Note: the PDK is modified. The flow below ran on IHP SG13G2 with a modified .lib file, in which the cells' delays, pin capacitances and power were randomly rescaled. The results are therefore not those of the original IHP SG13G2. The other PDK files (.lef, .gds, wire RC) are unchanged.

<file path="src/rtl/regfile_read_arbiter_pkg.sv">
// Shared constants for the register-file read-port arbiter slice.
package regfile_arb_pkg;

    localparam int NUM_REQ_DEF  = 4;
    localparam int ADDR_W_DEF   = 5;
    localparam int DATA_W_DEF   = 64;
    localparam int READ_LAT_DEF = 1;

    // Index width for a requester count, never less than one bit.
    function automatic int idx_width(input int n);
        return (n <= 2) ? 1 : $clog2(n);
    endfunction

endpackage

</file>
<file path="src/rtl/regfile_read_arbiter_if.sv">
// Bundle between the operand-fetch clients, the read mux and the arbiter.
//
// Handshake: a requester raises req[i] with addr slot i and holds both
// stable until it observes gnt[i]=1 for one cycle. If req[i] is still high
// at the edge that ends the grant cycle, that is a fresh request. The read
// data comes back as a one-cycle rsp_valid[i] pulse with rsp_data exactly
// READ_LAT cycles after gnt[i]; there is no back-pressure on the response.
// rf_stall high blocks new grants only; reads already granted still return.
interface regfile_read_arbiter_if
    import regfile_arb_pkg::*;
#(
    parameter int NUM_REQ = NUM_REQ_DEF,
    parameter int ADDR_W  = ADDR_W_DEF,
    parameter int DATA_W  = DATA_W_DEF
) ();

    logic [NUM_REQ-1:0]        req;
    logic [NUM_REQ*ADDR_W-1:0] addr;
    logic                      rf_stall;
    logic [NUM_REQ-1:0]        gnt;
    logic [ADDR_W-1:0]         rf_sel;
    logic [DATA_W-1:0]         rf_data;
    logic [NUM_REQ-1:0]        rsp_valid;
    logic [DATA_W-1:0]         rsp_data;
    logic                      busy;

    // Requester / register-file side.
    modport master (
        output req, addr, rf_stall, rf_data,
        input  gnt, rf_sel, rsp_valid, rsp_data, busy
    );

    // Arbiter side.
    modport slave (
        input  req, addr, rf_stall, rf_data,
        output gnt, rf_sel, rsp_valid, rsp_data, busy
    );

endinterface

</file>
<file path="src/rtl/regfile_read_arbiter_rr_arbiter.sv">
// Round-robin picker: pointer register plus rotate-priority search.
module rr_arbiter
    import regfile_arb_pkg::*;
#(
    parameter int NUM_REQ = NUM_REQ_DEF,
    parameter int IDX_W   = idx_width(NUM_REQ)
) (
    input  logic               clk,
    input  logic               reset,
    input  logic [NUM_REQ-1:0] req,
    input  logic               en,
    output logic [NUM_REQ-1:0] grant_next,
    output logic [IDX_W-1:0]   index
);

    localparam logic [IDX_W:0]   NUM_W = (IDX_W+1)'(NUM_REQ);
    localparam logic [IDX_W-1:0] LAST  = IDX_W'(NUM_REQ - 1);

    logic [IDX_W-1:0] ptr;
    logic [IDX_W:0]   cand;
    logic             found;

    // Search from the pointer upward, wrapping, for the first requester.
    always_comb begin
        grant_next = '0;
        index      = '0;
        found      = 1'b0;
        cand       = '0;
        for (int off = 0; off < NUM_REQ; off++) begin
            cand = {1'b0, ptr} + (IDX_W+1)'(off);
            if (cand >= NUM_W) begin
                cand = cand - NUM_W;
            end
            if (!found && req[cand[IDX_W-1:0]]) begin
                found = 1'b1;
                index = cand[IDX_W-1:0];
            end
        end
        if (en && found) begin
            grant_next[index] = 1'b1;
        end
    end

    // Winner moves to lowest priority; pointer holds when nobody wins.
    always_ff @(posedge clk or posedge reset) begin
        if (reset) begin
            ptr <= '0;
        end else if (en && found) begin
            ptr <= (index == LAST) ? '0 : index + 1'b1;
        end
    end

endmodule

</file>
<file path="src/rtl/regfile_read_arbiter.sv">
// Shares the register-file read mux among NUM_REQ operand-fetch clients:
// registered grant and select, a one-hot tag pipeline READ_LAT deep, and
// response capture when a tag reaches the end of the pipeline.
module regfile_read_arbiter
    import regfile_arb_pkg::*;
#(
    parameter int NUM_REQ  = NUM_REQ_DEF,
    parameter int ADDR_W   = ADDR_W_DEF,
    parameter int DATA_W   = DATA_W_DEF,
    parameter int READ_LAT = READ_LAT_DEF
) (
    input  logic                  clk,
    input  logic                  reset,
    regfile_read_arbiter_if.slave bus
);

    localparam int IDX_W = idx_width(NUM_REQ);

    logic [NUM_REQ-1:0]          grant_next;
    logic [IDX_W-1:0]            win_idx;
    logic [ADDR_W-1:0]           win_addr;
    logic [NUM_REQ-1:0]          gnt_q;
    logic [ADDR_W-1:0]           sel_q;
    logic [READ_LAT*NUM_REQ-1:0] tag_sr;
    logic [NUM_REQ-1:0]          tag_tail_in;
    logic [DATA_W-1:0]           rsp_data_q;

    rr_arbiter #(
        .NUM_REQ (NUM_REQ),
        .IDX_W   (IDX_W)
    ) u_rr (
        .clk        (clk),
        .reset      (reset),
        .req        (bus.req),
        .en         (~bus.rf_stall),
        .grant_next (grant_next),
        .index      (win_idx)
    );

    // Register number of the current winner.
    always_comb begin
        win_addr = bus.addr[win_idx*ADDR_W +: ADDR_W];
    end

    // Grant pulse every cycle; select only moves when there is a winner.
    always_ff @(posedge clk or posedge reset) begin
        if (reset) begin
            gnt_q <= '0;
            sel_q <= '0;
        end else begin
            gnt_q <= grant_next;
            if (|grant_next) begin
                sel_q <= win_addr;
            end
        end
    end

    // Tag pipeline: stage 0 follows gnt, last stage is the response pulse.
    generate
        if (READ_LAT == 1) begin : g_lat1
            assign tag_tail_in = gnt_q;
            // Single stage holds the grant seen in the previous cycle.
            always_ff @(posedge clk or posedge reset) begin
                if (reset) begin
                    tag_sr <= '0;
                end else begin
                    tag_sr <= gnt_q;
                end
            end
        end else begin : g_latn
            assign tag_tail_in = tag_sr[(READ_LAT-2)*NUM_REQ +: NUM_REQ];
            // Shift grants toward the response end one stage per cycle.
            always_ff @(posedge clk or posedge reset) begin
                if (reset) begin
                    tag_sr <= '0;
                end else begin
                    tag_sr <= {tag_sr[(READ_LAT-1)*NUM_REQ-1:0], gnt_q};
                end
            end
        end
    endgenerate

    // Capture mux data only at the edge where a tag emerges; hold otherwise.
    always_ff @(posedge clk or posedge reset) begin
        if (reset) begin
            rsp_data_q <= '0;
        end else if (|tag_tail_in) begin
            rsp_data_q <= bus.rf_data;
        end
    end

    assign bus.gnt       = gnt_q;
    assign bus.rf_sel    = sel_q;
    assign bus.rsp_valid = tag_sr[(READ_LAT-1)*NUM_REQ +: NUM_REQ];
    assign bus.rsp_data  = rsp_data_q;
    assign bus.busy      = (|gnt_q) | (|tag_sr);

    a_gnt_onehot : assert property (@(posedge clk) disable iff (reset)
        $onehot0(bus.gnt));

    a_rsp_onehot : assert property (@(posedge clk) disable iff (reset)
        $onehot0(bus.rsp_valid));

    a_no_gnt_after_stall : assert property (@(posedge clk) disable iff (reset)
        bus.rf_stall |=> (bus.gnt == '0));

endmodule

</file>
<file path="src/flat_wrapper.sv">
// flat-port wrapper written by rule: the top's interface ports become plain ports
module regfile_read_arbiter_flat import regfile_arb_pkg::*;
#(
    parameter int NUM_REQ  = NUM_REQ_DEF,
    parameter int ADDR_W   = ADDR_W_DEF,
    parameter int DATA_W   = DATA_W_DEF,
    parameter int READ_LAT = READ_LAT_DEF
)
  (clk, reset, bus_req, bus_addr, bus_rf_stall, bus_rf_data, bus_gnt, bus_rf_sel, bus_rsp_valid, bus_rsp_data, bus_busy);
  regfile_read_arbiter_if #(.NUM_REQ(NUM_REQ), .ADDR_W(ADDR_W), .DATA_W(DATA_W)) bus_i ();
  input  logic clk;
  input  logic reset;
  input wire logic [$bits(bus_i.req)-1:0] bus_req;
  input wire logic [$bits(bus_i.addr)-1:0] bus_addr;
  input wire logic [$bits(bus_i.rf_stall)-1:0] bus_rf_stall;
  input wire logic [$bits(bus_i.rf_data)-1:0] bus_rf_data;
  output wire logic [$bits(bus_i.gnt)-1:0] bus_gnt;
  output wire logic [$bits(bus_i.rf_sel)-1:0] bus_rf_sel;
  output wire logic [$bits(bus_i.rsp_valid)-1:0] bus_rsp_valid;
  output wire logic [$bits(bus_i.rsp_data)-1:0] bus_rsp_data;
  output wire logic [$bits(bus_i.busy)-1:0] bus_busy;
  assign bus_i.req = bus_req;
  assign bus_i.addr = bus_addr;
  assign bus_i.rf_stall = bus_rf_stall;
  assign bus_i.rf_data = bus_rf_data;
  assign bus_gnt = bus_i.gnt;
  assign bus_rf_sel = bus_i.rf_sel;
  assign bus_rsp_valid = bus_i.rsp_valid;
  assign bus_rsp_data = bus_i.rsp_data;
  assign bus_busy = bus_i.busy;
  regfile_read_arbiter #(.NUM_REQ(NUM_REQ), .ADDR_W(ADDR_W), .DATA_W(DATA_W), .READ_LAT(READ_LAT)) u_core (.clk(clk), .reset(reset), .bus(bus_i));
endmodule
</file>
<file path="config.mk">
export PLATFORM = ihp-sg13g2
export DESIGN_NAME = regfile_read_arbiter_flat
export DESIGN_NICKNAME = d
export VERILOG_FILES = /design/src/rtl/regfile_read_arbiter_pkg.sv /design/src/rtl/regfile_read_arbiter_if.sv /design/src/rtl/regfile_read_arbiter_rr_arbiter.sv /design/src/rtl/regfile_read_arbiter.sv /design/src/flat_wrapper.sv
export SDC_FILE = /design/constraint.sdc
export NUM_CORES = 1
export LEC_CHECK = 0
export BUFFER_PORTS_ARGS = -buffer_cell sg13g2_buf_2
export CORE_AREA = 20 20 133 136
export DETAILED_ROUTE_END_ITERATION = 6
export DIE_AREA = 0 0 153 156
export LIB_FILES = /design/modified/sg13g2_stdcell_typ_1p20V_25C.lib
export PLACE_DENSITY = 0.85
export SYNTH_ARGS = -nofsm -noshare
export SYNTH_HDL_FRONTEND = slang
export SYNTH_SLANG_ARGS = --single-unit
</file>
<file path="constraint.sdc">
create_clock -name clk -period 2.6 [get_ports clk]
set_input_delay 0 -clock clk [delete_from_list [all_inputs] [get_ports clk]]
set_output_delay 0 -clock clk [all_outputs]
set_load 0.1 [all_outputs]
</file>
<file path="ihp-sg13g2_excerpts/config.mk">
# From ihp-sg13g2/config.mk (excerpt)
# The design's config.mk overrides what is set with ?=.
export DONT_USE_CELLS += \
sg13g2_lgcp_1 \
sg13g2_sighold \
sg13g2_slgcp_1 \
sg13g2_dfrbp_2
export IO_PLACER_V ?= Metal2
export IO_PLACER_H ?= Metal3
export CORE_MARGIN ?= 17.5
export PLACE_DENSITY ?= 0.65
export MIN_ROUTING_LAYER    ?= Metal2
export MAX_ROUTING_LAYER    ?= Metal5
</file>
<file path="ihp-sg13g2_excerpts/tech.lef">
# From ihp-sg13g2/lef/sg13g2_tech.lef (excerpt)
LAYER Metal1
  TYPE ROUTING ;
  DIRECTION HORIZONTAL ;
  PITCH 0.42 ;
  WIDTH 0.16 ;
END Metal1
LAYER Metal2
  TYPE ROUTING ;
  DIRECTION VERTICAL ;
  PITCH 0.48 ;
  WIDTH 0.20 ;
END Metal2
LAYER Metal3
  TYPE ROUTING ;
  DIRECTION HORIZONTAL ;
  PITCH 0.42 ;
  WIDTH 0.20 ;
END Metal3
LAYER Metal4
  TYPE ROUTING ;
  DIRECTION VERTICAL ;
  PITCH 0.48 ;
  WIDTH 0.20 ;
END Metal4
LAYER Metal5
  TYPE ROUTING ;
  DIRECTION HORIZONTAL ;
  PITCH 0.42 ;
  WIDTH 0.20 ;
END Metal5
# From ihp-sg13g2/lef/sg13g2_stdcell.lef (excerpt)
SITE CoreSite
  CLASS CORE ;
  SIZE 0.48 BY 3.78 ;
END CoreSite
</file>
<file path="ihp-sg13g2_excerpts/setRC.tcl">
# From ihp-sg13g2/setRC.tcl (excerpt)
# Resistance in kohm and capacitance in pF, per um of wire. Final timing uses extracted values instead.
set_layer_rc -layer Metal2 -resistance 2.53519E-03 -capacitance 1.69121E-04
set_layer_rc -layer Metal3 -resistance 1.54329E-03 -capacitance 1.82832E-04
set_layer_rc -layer Metal4 -resistance 6.31424E-04 -capacitance 1.66454E-04
set_layer_rc -layer Metal5 -resistance 6.84051E-04 -capacitance 8.57431E-05
set_wire_rc -signal -resistance 2.07259E-03 -capacitance 1.73072E-04
set_wire_rc -clock -resistance 2.48603E-03 -capacitance 1.44812E-04
</file>
<file path="ihp-sg13g2_excerpts/modified/cells.lib">
/* modified .lib: these are not the original PDK's values */
/* An excerpt, not the whole library; the values are the modified ones that the flow read. Cells:
   for some kinds of gate, the type with the most instances after synthesis. It also covers part of
   the worst setup path after layout. Some of that path's arcs have their delay table, with only the
   index points near the path's slews and loads. Where several tables fit an arc's edges, the
   slowest sets its delay; tables that set no delay on this path are left out. Further tables are
   examples, with their first few index points only. Other cells, attributes and tables are omitted.
   */
/* /design/modified/sg13g2_stdcell_typ_1p20V_25C.lib (modified) */
library (sg13g2_stdcell_typ_1p20V_25C) {
  delay_model : table_lookup;
  capacitive_load_unit (1,pf);
  leakage_power_unit : "1pW";
  time_unit : "1ns";
  voltage_unit : "1V";
  nom_voltage : 1.2;
  power_lut_template (POWER_7x7ds1) {
    variable_1 : input_transition_time;
    variable_2 : total_output_net_capacitance;
  }
  lu_table_template (TIMING_DELAY_7x7ds1) {
    variable_1 : input_net_transition;
    variable_2 : total_output_net_capacitance;
  }
  power_lut_template (passive_POWER_7x1ds1) {
    variable_1 : input_transition_time;
  }
  cell (sg13g2_a221oi_1) {
    area : 14.5152;
    cell_leakage_power : 116.813;
    pin (Y) {
      direction : "output";
      function : "!((A1*A2)+(B1*B2)+C1)";
      timing () {
        related_pin : "B2";
        timing_sense : negative_unate;
        timing_type : combinational;
        when : "(A1 * !A2 * B1 * !C1)";
        cell_rise (TIMING_DELAY_7x7ds1) {
          index_1 ("0.0186, 0.0966");
          index_2 ("0.001, 0.0234");
          values ( \
            "0.0880155, 0.251658", \
            "0.111739, 0.276824" \
          );
        }
      }
    }
    pin (A1) {
      direction : "input";
      capacitance : 0.00347086;
    }
    pin (A2) {
      direction : "input";
      capacitance : 0.00351289;
    }
    pin (B1) {
      direction : "input";
      capacitance : 0.0034217;
    }
    pin (B2) {
      direction : "input";
      capacitance : 0.00353409;
    }
    pin (C1) {
      direction : "input";
      capacitance : 0.0033414;
    }
  }
  cell (sg13g2_and2_1) {
    area : 9.072;
    cell_leakage_power : 68.805;
    pin (X) {
      direction : "output";
      function : "(A*B)";
      timing () {
        related_pin : "A";
        timing_sense : positive_unate;
        timing_type : combinational;
        cell_rise (TIMING_DELAY_7x7ds1) {
          index_1 ("0.0186, 0.0966");
          index_2 ("0.001, 0.0234, 0.039");
          values ( \
            "0.0623196, 0.126977, 0.168058", \
            "0.092578, 0.15815, 0.19916" \
          );
        }
      }
    }
    pin (A) {
      direction : "input";
      capacitance : 0.00221203;
    }
    pin (B) {
      direction : "input";
      capacitance : 0.00220642;
    }
  }
  cell (sg13g2_buf_4) {
    area : 14.5152;
    cell_leakage_power : 148.436;
    pin (X) {
      direction : "output";
      function : "A";
    }
    pin (A) {
      direction : "input";
      capacitance : 0.00388726;
    }
  }
  cell (sg13g2_dfrbpq_1) {
    area : 48.9888;
    cell_leakage_power : 199.101;
    pin (Q) {
      direction : "output";
      function : "IQ";
      timing () {
        related_pin : "CLK";
        timing_sense : non_unate;
        timing_type : rising_edge;
        cell_rise (TIMING_DELAY_7x7ds1) {
          index_1 ("0.0186, 0.0966, 0.174");
          index_2 ("0.001, 0.0234, 0.039");
          values ( \
            "0.156312, 0.221556, 0.264872", \
            "0.193883, 0.259702, 0.303134", \
            "0.219552, 0.28525, 0.328671" \
          );
        }
      }
    }
    pin (CLK) {
      direction : "input";
      capacitance : 0.00329592;
      internal_power () {
        rise_power (passive_POWER_7x1ds1) {
          index_1 ("0.0186, 0.0966");
          values ( \
            "0.0194424, 0.0187625" \
          );
        }
      }
    }
    pin (D) {
      direction : "input";
      capacitance : 0.00168935;
    }
    pin (RESET_B) {
      direction : "input";
      capacitance : 0.00605313;
    }
    ff (IQ,IQN) {
      clear : "RESET_B'";
      clocked_on : "CLK";
      next_state : "D";
    }
  }
  cell (sg13g2_dlygate4sd3_1) {
    area : 16.3296;
    pin (X) {
      direction : "output";
      function : "A";
      timing () {
        related_pin : "A";
        timing_sense : positive_unate;
        timing_type : combinational;
        cell_rise (TIMING_DELAY_7x7ds1) {
          index_1 ("0.0186, 0.0966, 0.174");
          index_2 ("0.001, 0.0234, 0.039");
          values ( \
            "0.438215, 0.537153, 0.594103", \
            "0.4898, 0.588786, 0.645634", \
            "0.527906, 0.626787, 0.683882" \
          );
        }
      }
    }
    pin (A) {
      direction : "input";
      capacitance : 0.00157684;
    }
  }
  cell (sg13g2_inv_1) {
    area : 5.4432;
    cell_leakage_power : 45.3623;
    pin (Y) {
      direction : "output";
      function : "!(A)";
      timing () {
        related_pin : "A";
        timing_sense : negative_unate;
        timing_type : combinational;
        cell_rise (TIMING_DELAY_7x7ds1) {
          index_1 ("0.0186, 0.0966");
          index_2 ("0.001, 0.0234");
          values ( \
            "0.0203591, 0.0840479", \
            "0.0394351, 0.126105" \
          );
        }
      }
    }
    pin (A) {
      direction : "input";
      capacitance : 0.00266673;
    }
  }
  cell (sg13g2_mux2_1) {
    area : 18.144;
    cell_leakage_power : 91.1454;
    pin (X) {
      direction : "output";
      function : "(!S*A0)+(S*A1)";
      timing () {
        related_pin : "A0";
        timing_sense : positive_unate;
        timing_type : combinational;
        cell_rise (TIMING_DELAY_7x7ds1) {
          index_1 ("0.0186, 0.0966, 0.174");
          index_2 ("0.001, 0.0234");
          values ( \
            "0.0660981, 0.125182", \
            "0.0958103, 0.155173", \
            "0.116029, 0.176139" \
          );
        }
      }
      internal_power () {
        related_pin : "S";
        rise_power (POWER_7x7ds1) {
          index_1 ("0.0186, 0.0966");
          index_2 ("0.001, 0.0234, 0.039");
          values ( \
            "0.011709, 0.0122, 0.0122355", \
            "0.0115912, 0.0120573, 0.0121326" \
          );
        }
      }
    }
    pin (A0) {
      direction : "input";
      capacitance : 0.00342008;
    }
    pin (A1) {
      direction : "input";
      capacitance : 0.00354807;
    }
    pin (S) {
      direction : "input";
      capacitance : 0.00621188;
    }
  }
  cell (sg13g2_nand2_2) {
    area : 10.8864;
    pin (Y) {
      direction : "output";
      function : "!(A*B)";
      timing () {
        related_pin : "B";
        timing_sense : negative_unate;
        timing_type : combinational;
        cell_fall (TIMING_DELAY_7x7ds1) {
          index_1 ("0.0186, 0.0966, 0.174, 0.3294");
          index_2 ("0.001, 0.0468, 0.078");
          values ( \
            "0.0385708, 0.153163, 0.229629", \
            "0.0659588, 0.195676, 0.272965", \
            "0.0813352, 0.231958, 0.312749", \
            "0.100553, 0.291526, 0.382015" \
          );
        }
      }
    }
    pin (A) {
      direction : "input";
      capacitance : 0.0055357;
    }
    pin (B) {
      direction : "input";
      capacitance : 0.005656;
    }
  }
  cell (sg13g2_nand3b_1) {
    area : 12.7008;
    cell_leakage_power : 98.2025;
    pin (Y) {
      direction : "output";
      function : "!(!A_N*B*C)";
      internal_power () {
        related_pin : "C";
        rise_power (POWER_7x7ds1) {
          index_1 ("0.0186, 0.0966, 0.174");
          index_2 ("0.001, 0.0234");
          values ( \
            "0.00301328, 0.00303425", \
            "0.00276138, 0.0029063", \
            "0.00284242, 0.00283361" \
          );
        }
      }
    }
    pin (A_N) {
      direction : "input";
      capacitance : 0.00220033;
    }
    pin (B) {
      direction : "input";
      capacitance : 0.00294336;
    }
    pin (C) {
      direction : "input";
      capacitance : 0.00295994;
    }
  }
  cell (sg13g2_nor2_1) {
    area : 7.2576;
    cell_leakage_power : 59.7049;
    pin (Y) {
      direction : "output";
      function : "!(A+B)";
      timing () {
        related_pin : "A";
        timing_sense : negative_unate;
        timing_type : combinational;
        cell_rise (TIMING_DELAY_7x7ds1) {
          index_1 ("0.0186, 0.0966, 0.174");
          index_2 ("0.001, 0.0234, 0.039");
          values ( \
            "0.0406895, 0.167729, 0.254815", \
            "0.0636423, 0.197919, 0.285297", \
            "0.076114, 0.22426, 0.312753" \
          );
        }
      }
    }
    pin (A) {
      direction : "input";
      capacitance : 0.00364882;
    }
    pin (B) {
      direction : "input";
      capacitance : 0.00350287;
    }
  }
  cell (sg13g2_o21ai_1) {
    area : 9.072;
    cell_leakage_power : 59.5208;
    pin (Y) {
      direction : "output";
      function : "!((A1+A2)*B1)";
      timing () {
        related_pin : "A1";
        timing_sense : negative_unate;
        timing_type : combinational;
        cell_fall (TIMING_DELAY_7x7ds1) {
          index_1 ("0.0966, 0.174");
          index_2 ("0.001, 0.0234");
          values ( \
            "0.0871225, 0.2101", \
            "0.106964, 0.245495" \
          );
        }
      }
    }
    pin (A1) {
      direction : "input";
      capacitance : 0.00384357;
    }
    pin (A2) {
      direction : "input";
      capacitance : 0.00380828;
    }
    pin (B1) {
      direction : "input";
      capacitance : 0.00365898;
    }
  }
  cell (sg13g2_or3_1) {
    area : 12.7008;
    cell_leakage_power : 56.0846;
    pin (X) {
      direction : "output";
      function : "(A+B+C)";
      timing () {
        related_pin : "C";
        timing_sense : positive_unate;
        timing_type : combinational;
        cell_rise (TIMING_DELAY_7x7ds1) {
          index_1 ("0.0186, 0.0966, 0.174");
          index_2 ("0.001, 0.0234");
          values ( \
            "0.0434275, 0.0943419", \
            "0.0713383, 0.122944", \
            "0.0888734, 0.141391" \
          );
        }
      }
    }
    pin (A) {
      direction : "input";
      capacitance : 0.0033725;
    }
    pin (B) {
      direction : "input";
      capacitance : 0.00328592;
    }
    pin (C) {
      direction : "input";
      capacitance : 0.003124;
    }
  }
  cell (sg13g2_xnor2_1) {
    area : 14.5152;
    cell_leakage_power : 79.8545;
    pin (Y) {
      direction : "output";
      function : "!(A^B)";
      timing () {
        related_pin : "A";
        timing_sense : non_unate;
        timing_type : combinational;
        cell_rise (TIMING_DELAY_7x7ds1) {
          index_1 ("0.0186, 0.0966");
          index_2 ("0.001, 0.0234, 0.039");
          values ( \
            "0.0505884, 0.173366, 0.257003", \
            "0.0762022, 0.203282, 0.287257" \
          );
        }
      }
    }
    pin (A) {
      direction : "input";
      capacitance : 0.00590288;
    }
    pin (B) {
      direction : "input";
      capacitance : 0.00534273;
    }
  }
}
</file>
# results with the modified .lib
Word-level counts from Yosys, hierarchy flattened

Cells that the tools add are included.

Add/subtract/negate cells: 8
Multiply operators: 1
Bitwise logic cells: 2
Shift operators: 1
Eq/ne operators: 1
Order comparisons: 10
Reduce and logical (&&, ||, !) cells: 11
Multiplexer cells: 24

Operators with widths:

| kind                                                               | count |
|---|---|
| indexed part select 20 x 6 -> 5 bit                                | 1 |
| two-way mux 2 bit                                                  | 9 |
| less-than comparator 2 x 3 -> 1 bit (second input constant)        | 5 |
| OR reduction 4 bit                                                 | 3 |
| greater-or-equal comparator 3 bit (second input constant)          | 3 |
| two-way mux 1 bit                                                  | 9 |
| binary-select mux 1 bit (select 2 bit)                             | 4 |
| subtractor 2 x 1 -> 2 bit (second input constant)                  | 4 |
| adder 2 x 2 -> 3 bit (second input constant)                       | 2 |
| logical AND 1 bit                                                  | 5 |
| multiplier 2 x 3 -> 5 bit (second input constant)                  | 1 |
| two-way mux 4 bit                                                  | 1 |
| adder 2 x 1 -> 3 bit (second input constant)                       | 1 |
| greater-or-equal comparator 2 x 3 -> 1 bit (second input constant) | 1 |
| logical NOT 1 bit                                                  | 3 |
| adder 2 x 1 -> 2 bit (second input constant)                       | 1 |
| demux 1 bit (select 2 bit)                                         | 1 |
| == test 2 bit (second input constant)                              | 1 |
| greater-or-equal comparator 2 x 1 -> 1 bit (second input constant) | 1 |
| inverter 1 bit                                                     | 1 |
| OR 1 bit                                                           | 1 |

Word-level logic and storage cells: 63
Output and inout port bits: 78
Register bits after elaboration: 79

Longest topological paths before layout

Word-level depth: 20
Gate-level depth with buffers: 7
Depth with buffers taken out: 5

Hierarchy

From an unflattened synthesis, not the netlist that was laid out.

Cell total of the unflattened synthesis: 199
Area total of the unflattened synthesis: 5818.8 um^2

Modules (own cells, without submodules):

| module               | area each (um^2) | times used | cells an instance |
|---|---|---|---|
| regfile_read_arbiter | 5454.1           | 1          | 166 |
| rr_arbiter           | 364.7            | 1          | 33 |

Worst setup path before layout

No wires, ideal clock.

Path kind: flip-flop to output port
Start point: register u_core.gnt_q[0] (netlist: u_core.bus.gnt[0])
End point: output port bus_busy
Stages on the path, launching flop included: 5
Setup slack: 0.958 ns
Required time: 2.600 ns
Path buffers: 2
Arrival time: 1.642 ns
Path through: dfrbpq_1 nor4_1 buf_2 buf_4 nand2_1

Word-level cells in the longest chain between the ends: 2

RTL lines:

| what                     | line                       | source |
|---|---|---|
| start: declaration       | regfile_read_arbiter.sv:22 | `logic [NUM_REQ-1:0] gnt_q;` |
| start signal: assignment | regfile_read_arbiter.sv:51 | `gnt_q <= grant_next;` |
| OR reduction 4 bit       | regfile_read_arbiter.sv:96 | `assign bus.busy = (\|gnt_q) \| (\|tag_sr);` |
| OR 1 bit                 | regfile_read_arbiter.sv:96 |  |
| end: declaration         | flat_wrapper.sv:21         | `output wire logic [$bits(bus_i.busy)-1:0] bus_busy;` |

No other way between the ends.

Worst setup path in the final report

Start point: register u_core.u_rr.ptr[1]
End point: register u_core.sel_q[1] (netlist: u_core.bus.rf_sel[1])

Word-level cells in the longest chain between the ends: 20

RTL lines:

| what                                                          | line                                  | source |
|---|---|---|
| start: declaration                                            | regfile_read_arbiter_rr_arbiter.sv:19 | `logic [IDX_W-1:0] ptr;` |
| start signal: assignment                                      | regfile_read_arbiter_rr_arbiter.sv:49 | `ptr <= (index == LAST) ? '0 : index + 1'b1;` |
| branches (longest 20 deep; another with adder 2 x 1 -> 3 bit) | --                                    |  |
| end signal: assignment                                        | regfile_read_arbiter.sv:53            | `sel_q <= win_addr;` |
| end: declaration                                              | regfile_read_arbiter.sv:23            | `logic [ADDR_W-1:0] sel_q;` |

Parallel ways; which one is timed is not known. The select of a mux whose other input is x is not followed.
A chain may end at the register's enable or synchronous reset.

Cells and area after synthesis, for the excerpt's cell types

Instances and area:

| cell type                     | count | total area (um^2) |
|---|---|---|
| dfrbpq_1                      | 79    | 3870.1 |
| mux2_1                        | 64    | 1161.2 |
| o21ai_1                       | 11    | 99.8 |
| nand3b_1                      | 10    | 127.0 |
| a221oi_1                      | 6     | 87.1 |
| buf_4                         | 6     | 87.1 |
| and2_1                        | 6     | 54.4 |
| or3_1                         | 5     | 63.5 |
| nor2_1                        | 4     | 29.0 |
| inv_1                         | 4     | 21.8 |
| xnor2_1                       | 1     | 14.5 |
| nand2_2                       | 1     | 10.9 |
| types not in the excerpt (15) | 34    | 359.3 |
| all cells                     | 231   | 5985.7 |

Slew, load and delay along the final worst setup path

With extracted wires. A load is pins plus wire; the timer also models wire resistance, so a delay can differ from the table's value at that load.

Path kind: flip-flop to flip-flop
Launch clock arrival: 0.4384 ns

Arc by arc:

| cell type     | arc    | edges      | input wire delay (ns) | input slew (ns) | fanout | output load (pF) | arc delay (ns) | arrival at the output (ns) |
|---|---|---|---|---|---|---|---|---|
| dfrbpq_1      | CLK->Q | rise->rise | 0.0000                | 0.0457          | 6      | 0.0309           | 0.2553         | 0.6937 |
| nand2_2       | B->Y   | rise->fall | 0.0008                | 0.1310          | 2      | 0.0098           | 0.0994         | 0.7939 |
| a221oi_1      | B1->Y  | fall->rise | 0.0001                | 0.0588          | 8      | 0.0378           | 0.3596         | 1.1536 |
| buf_1         | A->X   | rise->rise | 0.0003                | 0.4258          | 8      | 0.0313           | 0.3034         | 1.4573 |
| o21ai_1       | A1->Y  | rise->fall | 0.0003                | 0.1721          | 1      | 0.0064           | 0.1396         | 1.5972 |
| a221oi_1      | B2->Y  | fall->rise | 0.0001                | 0.0851          | 1      | 0.0051           | 0.1385         | 1.7357 |
| dlygate4sd3_1 | A->X   | rise->rise | 0.0001                | 0.1089          | 1      | 0.0054           | 0.5152         | 2.2509 |
| or3_1         | C->X   | rise->rise | 0.0001                | 0.0543          | 1      | 0.0020           | 0.0584         | 2.3094 |
| dlygate4sd3_1 | A->X   | rise->rise | 0.0000                | 0.0175          | 1      | 0.0025           | 0.4440         | 2.7534 |

Arrival time: 2.7534 ns
Required time: 2.9219 ns
Setup slack: 0.1685 ns

# results with the modified .lib
==> results.toml <==
[die]
die_h_um = 156
taps = 0
die_w_um = 153
core_mm2 = 0.0124
ios = 169
num_rows = 29
start_util = 0.484
dieArea_mm2 = 0.0239

[timing]
drv_fanout = 1
rsz0062_at_grt = "false"
finalSetupViolations = 0
hold_viol = 0
tightestPinTransition_ns = 0.603
clock_skew_ns = 0.00536
slew_headroom = 0.759
finalCritPeriodShare = 0.935
drv_slew = 0
whs_ns = 0.0225
fmax_ghz = 0.411
tns_ns = 0
min_period_ns = 2.43

[grt]
grt.total_usage = 0.0923
grt_max_degree = 17
grt_pass1_vias = 3066
grt_pass1_wl_um = 24000
antenna_found_initial = 0
overflow = 0

[synth]
synth_compound_area_frac = 0.0446
yosys.area_share.simple = 0.0709
synth_seq_cells = 79
synth.largest_area_cell = "dfrbpq_1"
ys.flop_type = "dfrbpq_1"
synth_comb_area_leader = "multiplexers"
synth_top_cells_by_area = "dfrbpq_1 65%, mux2_1 19%, nand3b_1 2.1%"
yosys-top-cells-count = "79 x dfrbpq_1, 64 x mux2_1, 11 x o21ai_1, 10 x nand3b_1"
synth_top_cell_area_share = 0.647
synth_nets = 322
synth_cell_types = 27
synth_cells = 231
synth_most_common_cell = "dfrbpq_1"
ys_warn_count = 1
synthXorXnorAreaFrac = 0.00242
synth_area_mm2 = 0.00599
synthMuxAreaShare = 0.201
syn_area_per_cell_um2 = 25.9
yosysSeqAreaShare = 0.647

[status]
run_status = "complete, but fails checks"
violations = "fanout limit"

[setup_path]
crit_buf_inv = 3
path_cells = "nand2_2 -> a221oi_1 -> buf_1 -> o21ai_1 -> a221oi_1 -> dlygate4sd3_1 -> or3_1 -> dlygate4sd3_1"
critPathSlowestCell = "dlygate4sd3_1"
r2r_end = "u_core.bus.rf_sel[1]"
cp.depth = 8
crit_path_end = "u_core.bus.rf_sel[1]"
critPathTopFamily = "buffers and inverters"
cpPeakStageDelay_ns = 0.52
crit_start = "u_core.u_rr.ptr[1]"
worstSetupStartpointType = "register"
reg2reg_depth = 8
crit_fanout = 8
reg2reg_from = "u_core.u_rr.ptr[1]"
cp.arrival_ns = 2.75
r2r_slack_ns = 0.17
worstPathRequired_ns = 2.92
crit_path_end_kind = "register"
crit_type = "register to register"

[power]
irDropWorstVdd_mv = 9.28
p_leak_nw = 164
switching_power_w = 0.00301
pwr-share-comb = 0.403
pwr-share-seq = 0.499
clockPowerShare = 0.098
pwr_density_cell_mw_per_mm2 = 952
p_int_w = 0.00589
swShare = 0.338

[cts]
cts_root_buf = "buf_4"
postCtsSetupBuffers = 0
cts_tree = "done"
clock_latency_ns = 0.44
clk_path_buf_depth = 2
numCtsBuffers = 17
cts_max_level = 4
cts_sinks = 79
postCtsHoldBufs = 84
ctsResizeCount = 0
clk_pin_slew_ns = 0.05

[job]
maxCapViolations = 0

[route]
ant_nets = 0
via_per_inst = 5.59
wire_per_inst_um = 31.5
vias = 2881
first_iter_violations = 153
drt_wl_total_um = 16200
drt_first_pass_iters = 4
drc = 0

[placed_design]
gp_congestion = 0.585
numPortBuffers = 168
dp_hpwl_um = 11400
postPlaceCellArea_mm2 = 0.00756

[min_path]
min-delay-path-class = "input port to register"

[final_layout]
postLayoutCellArea_mm2 = 0.00934
final_util = 0.755
drive_gt1_frac = 0.384
n_fill_cell = 454
antennaDiodeCount = 0
layout.nets = 607
synthToLayoutAreaGrowth_pct = 56.0
## power by group through the flow
stage | clock network, W | logic (W) | registers (W)
2_1_floorplan | 0 | 0.000900 | 0.00631
3_3_place_gp | 0 | 0.00341 | 0.00444
3_5_place_dp | 0 | 0.00344 | 0.00447
4_1_cts | 0.000885 | 0.00358 | 0.00443
5_1_grt | 0.000933 | 0.00369 | 0.00448
6_report | 0.000874 | 0.00358 | 0.00444
## how the worst min path moves through the flow
| stage | endpoint | startpoint | slack [ns] | depth (start not counted) |
|---|---|---|---|---|
| 6_report | u_core.bus.gnt[3] | bus_req[1] | 0.02 | 4 |
| 5_1_grt | u_core.bus.gnt[3] | bus_req[1] | 0.01 | 4 |
| 4_1_cts | u_core.bus.gnt[3] | bus_req[1] | 0.002 | 4 |
| 3_5_place_dp | u_core.bus.rsp_data[8] | bus_rf_data[8] | 0.20 | 2 |
| 3_3_place_gp | u_core.bus.rsp_data[48] | bus_rf_data[48] | 0.20 | 2 |
| 2_1_floorplan | u_core.bus.rsp_data[0] | bus_rf_data[0] | 0.12 | 1 |
## per-stage QoR
step | total power (W) | worst slack, ns | std cells
floorplan | 0.00721 | 0.786 | 231
global placement | 0.00785 | 1.06 | 411
detailed placement | 0.00791 | 0.751 | 413
CTS | 0.00889 | 0.227 | 515
global route | 0.00911 | 0.0391 | 515
finish | 0.00889 | 0.168 | 515
## cell families after synthesis
family,after synthesis
multiplexers,66
flip-flops,79
AND/OR/NAND/NOR,41
AO/OA/AOI/OAI,25
buffers and inverters,19
XOR/XNOR,1
## tightest hold or removal path, cell delays in order
cell and delay (ns):
buf_2 0.09, a21o_1 0.09, nand4_1 0.19, nor2b_1 0.06
## flip-flops by register name, indices dropped and copies added, names as in the netlist
signal	cells
u_core.bus.gnt	4
u_core.bus.rf_sel	5
u_core.bus.rsp_data	64
u_core.bus.rsp_valid	4
u_core.u_rr.ptr	2
## routing by layer
layer | share of wire | track usage | wire [um] | vias to the layer above
Metal1 | - | - | - | 1465
Metal5 | 0.00086 | 0 | 14 | -
Metal3 | 0.40 | 0.130 | 6490 | 59
Metal2 | 0.57 | 0.253 | 9300 | 1355
Metal4 | 0.025 | 0.00312 | 405 | 2
## area by class of cell
class                      count  area (um^2)  share of cell area
inverter                       4         21.8             0.00233
multi-input combinational    133         1910               0.204
timing repair buffer         281         3140               0.336
clock buffer                  18          406              0.0435
sequential                    79         3870               0.414
## layout by cell type (no fill, tap or decap), types with 3 or more instances in the layout
cell type	synthesis	routed
nand3b_1	10	10
and2_1	6	6
buf_8	2	17
or3_1	5	5
buf_2	1	175
a221oi_1	6	6
nor4_1	3	3
nand2_1	3	3
dfrbpq_1	79	79
dlygate4sd3_1	0	84
mux2_1	64	64
buf_1	6	21
o21ai_1	11	11
inv_1	4	4
nor2_1	4	4
a21oi_1	6	6
(Power assumes the default switching activity.)
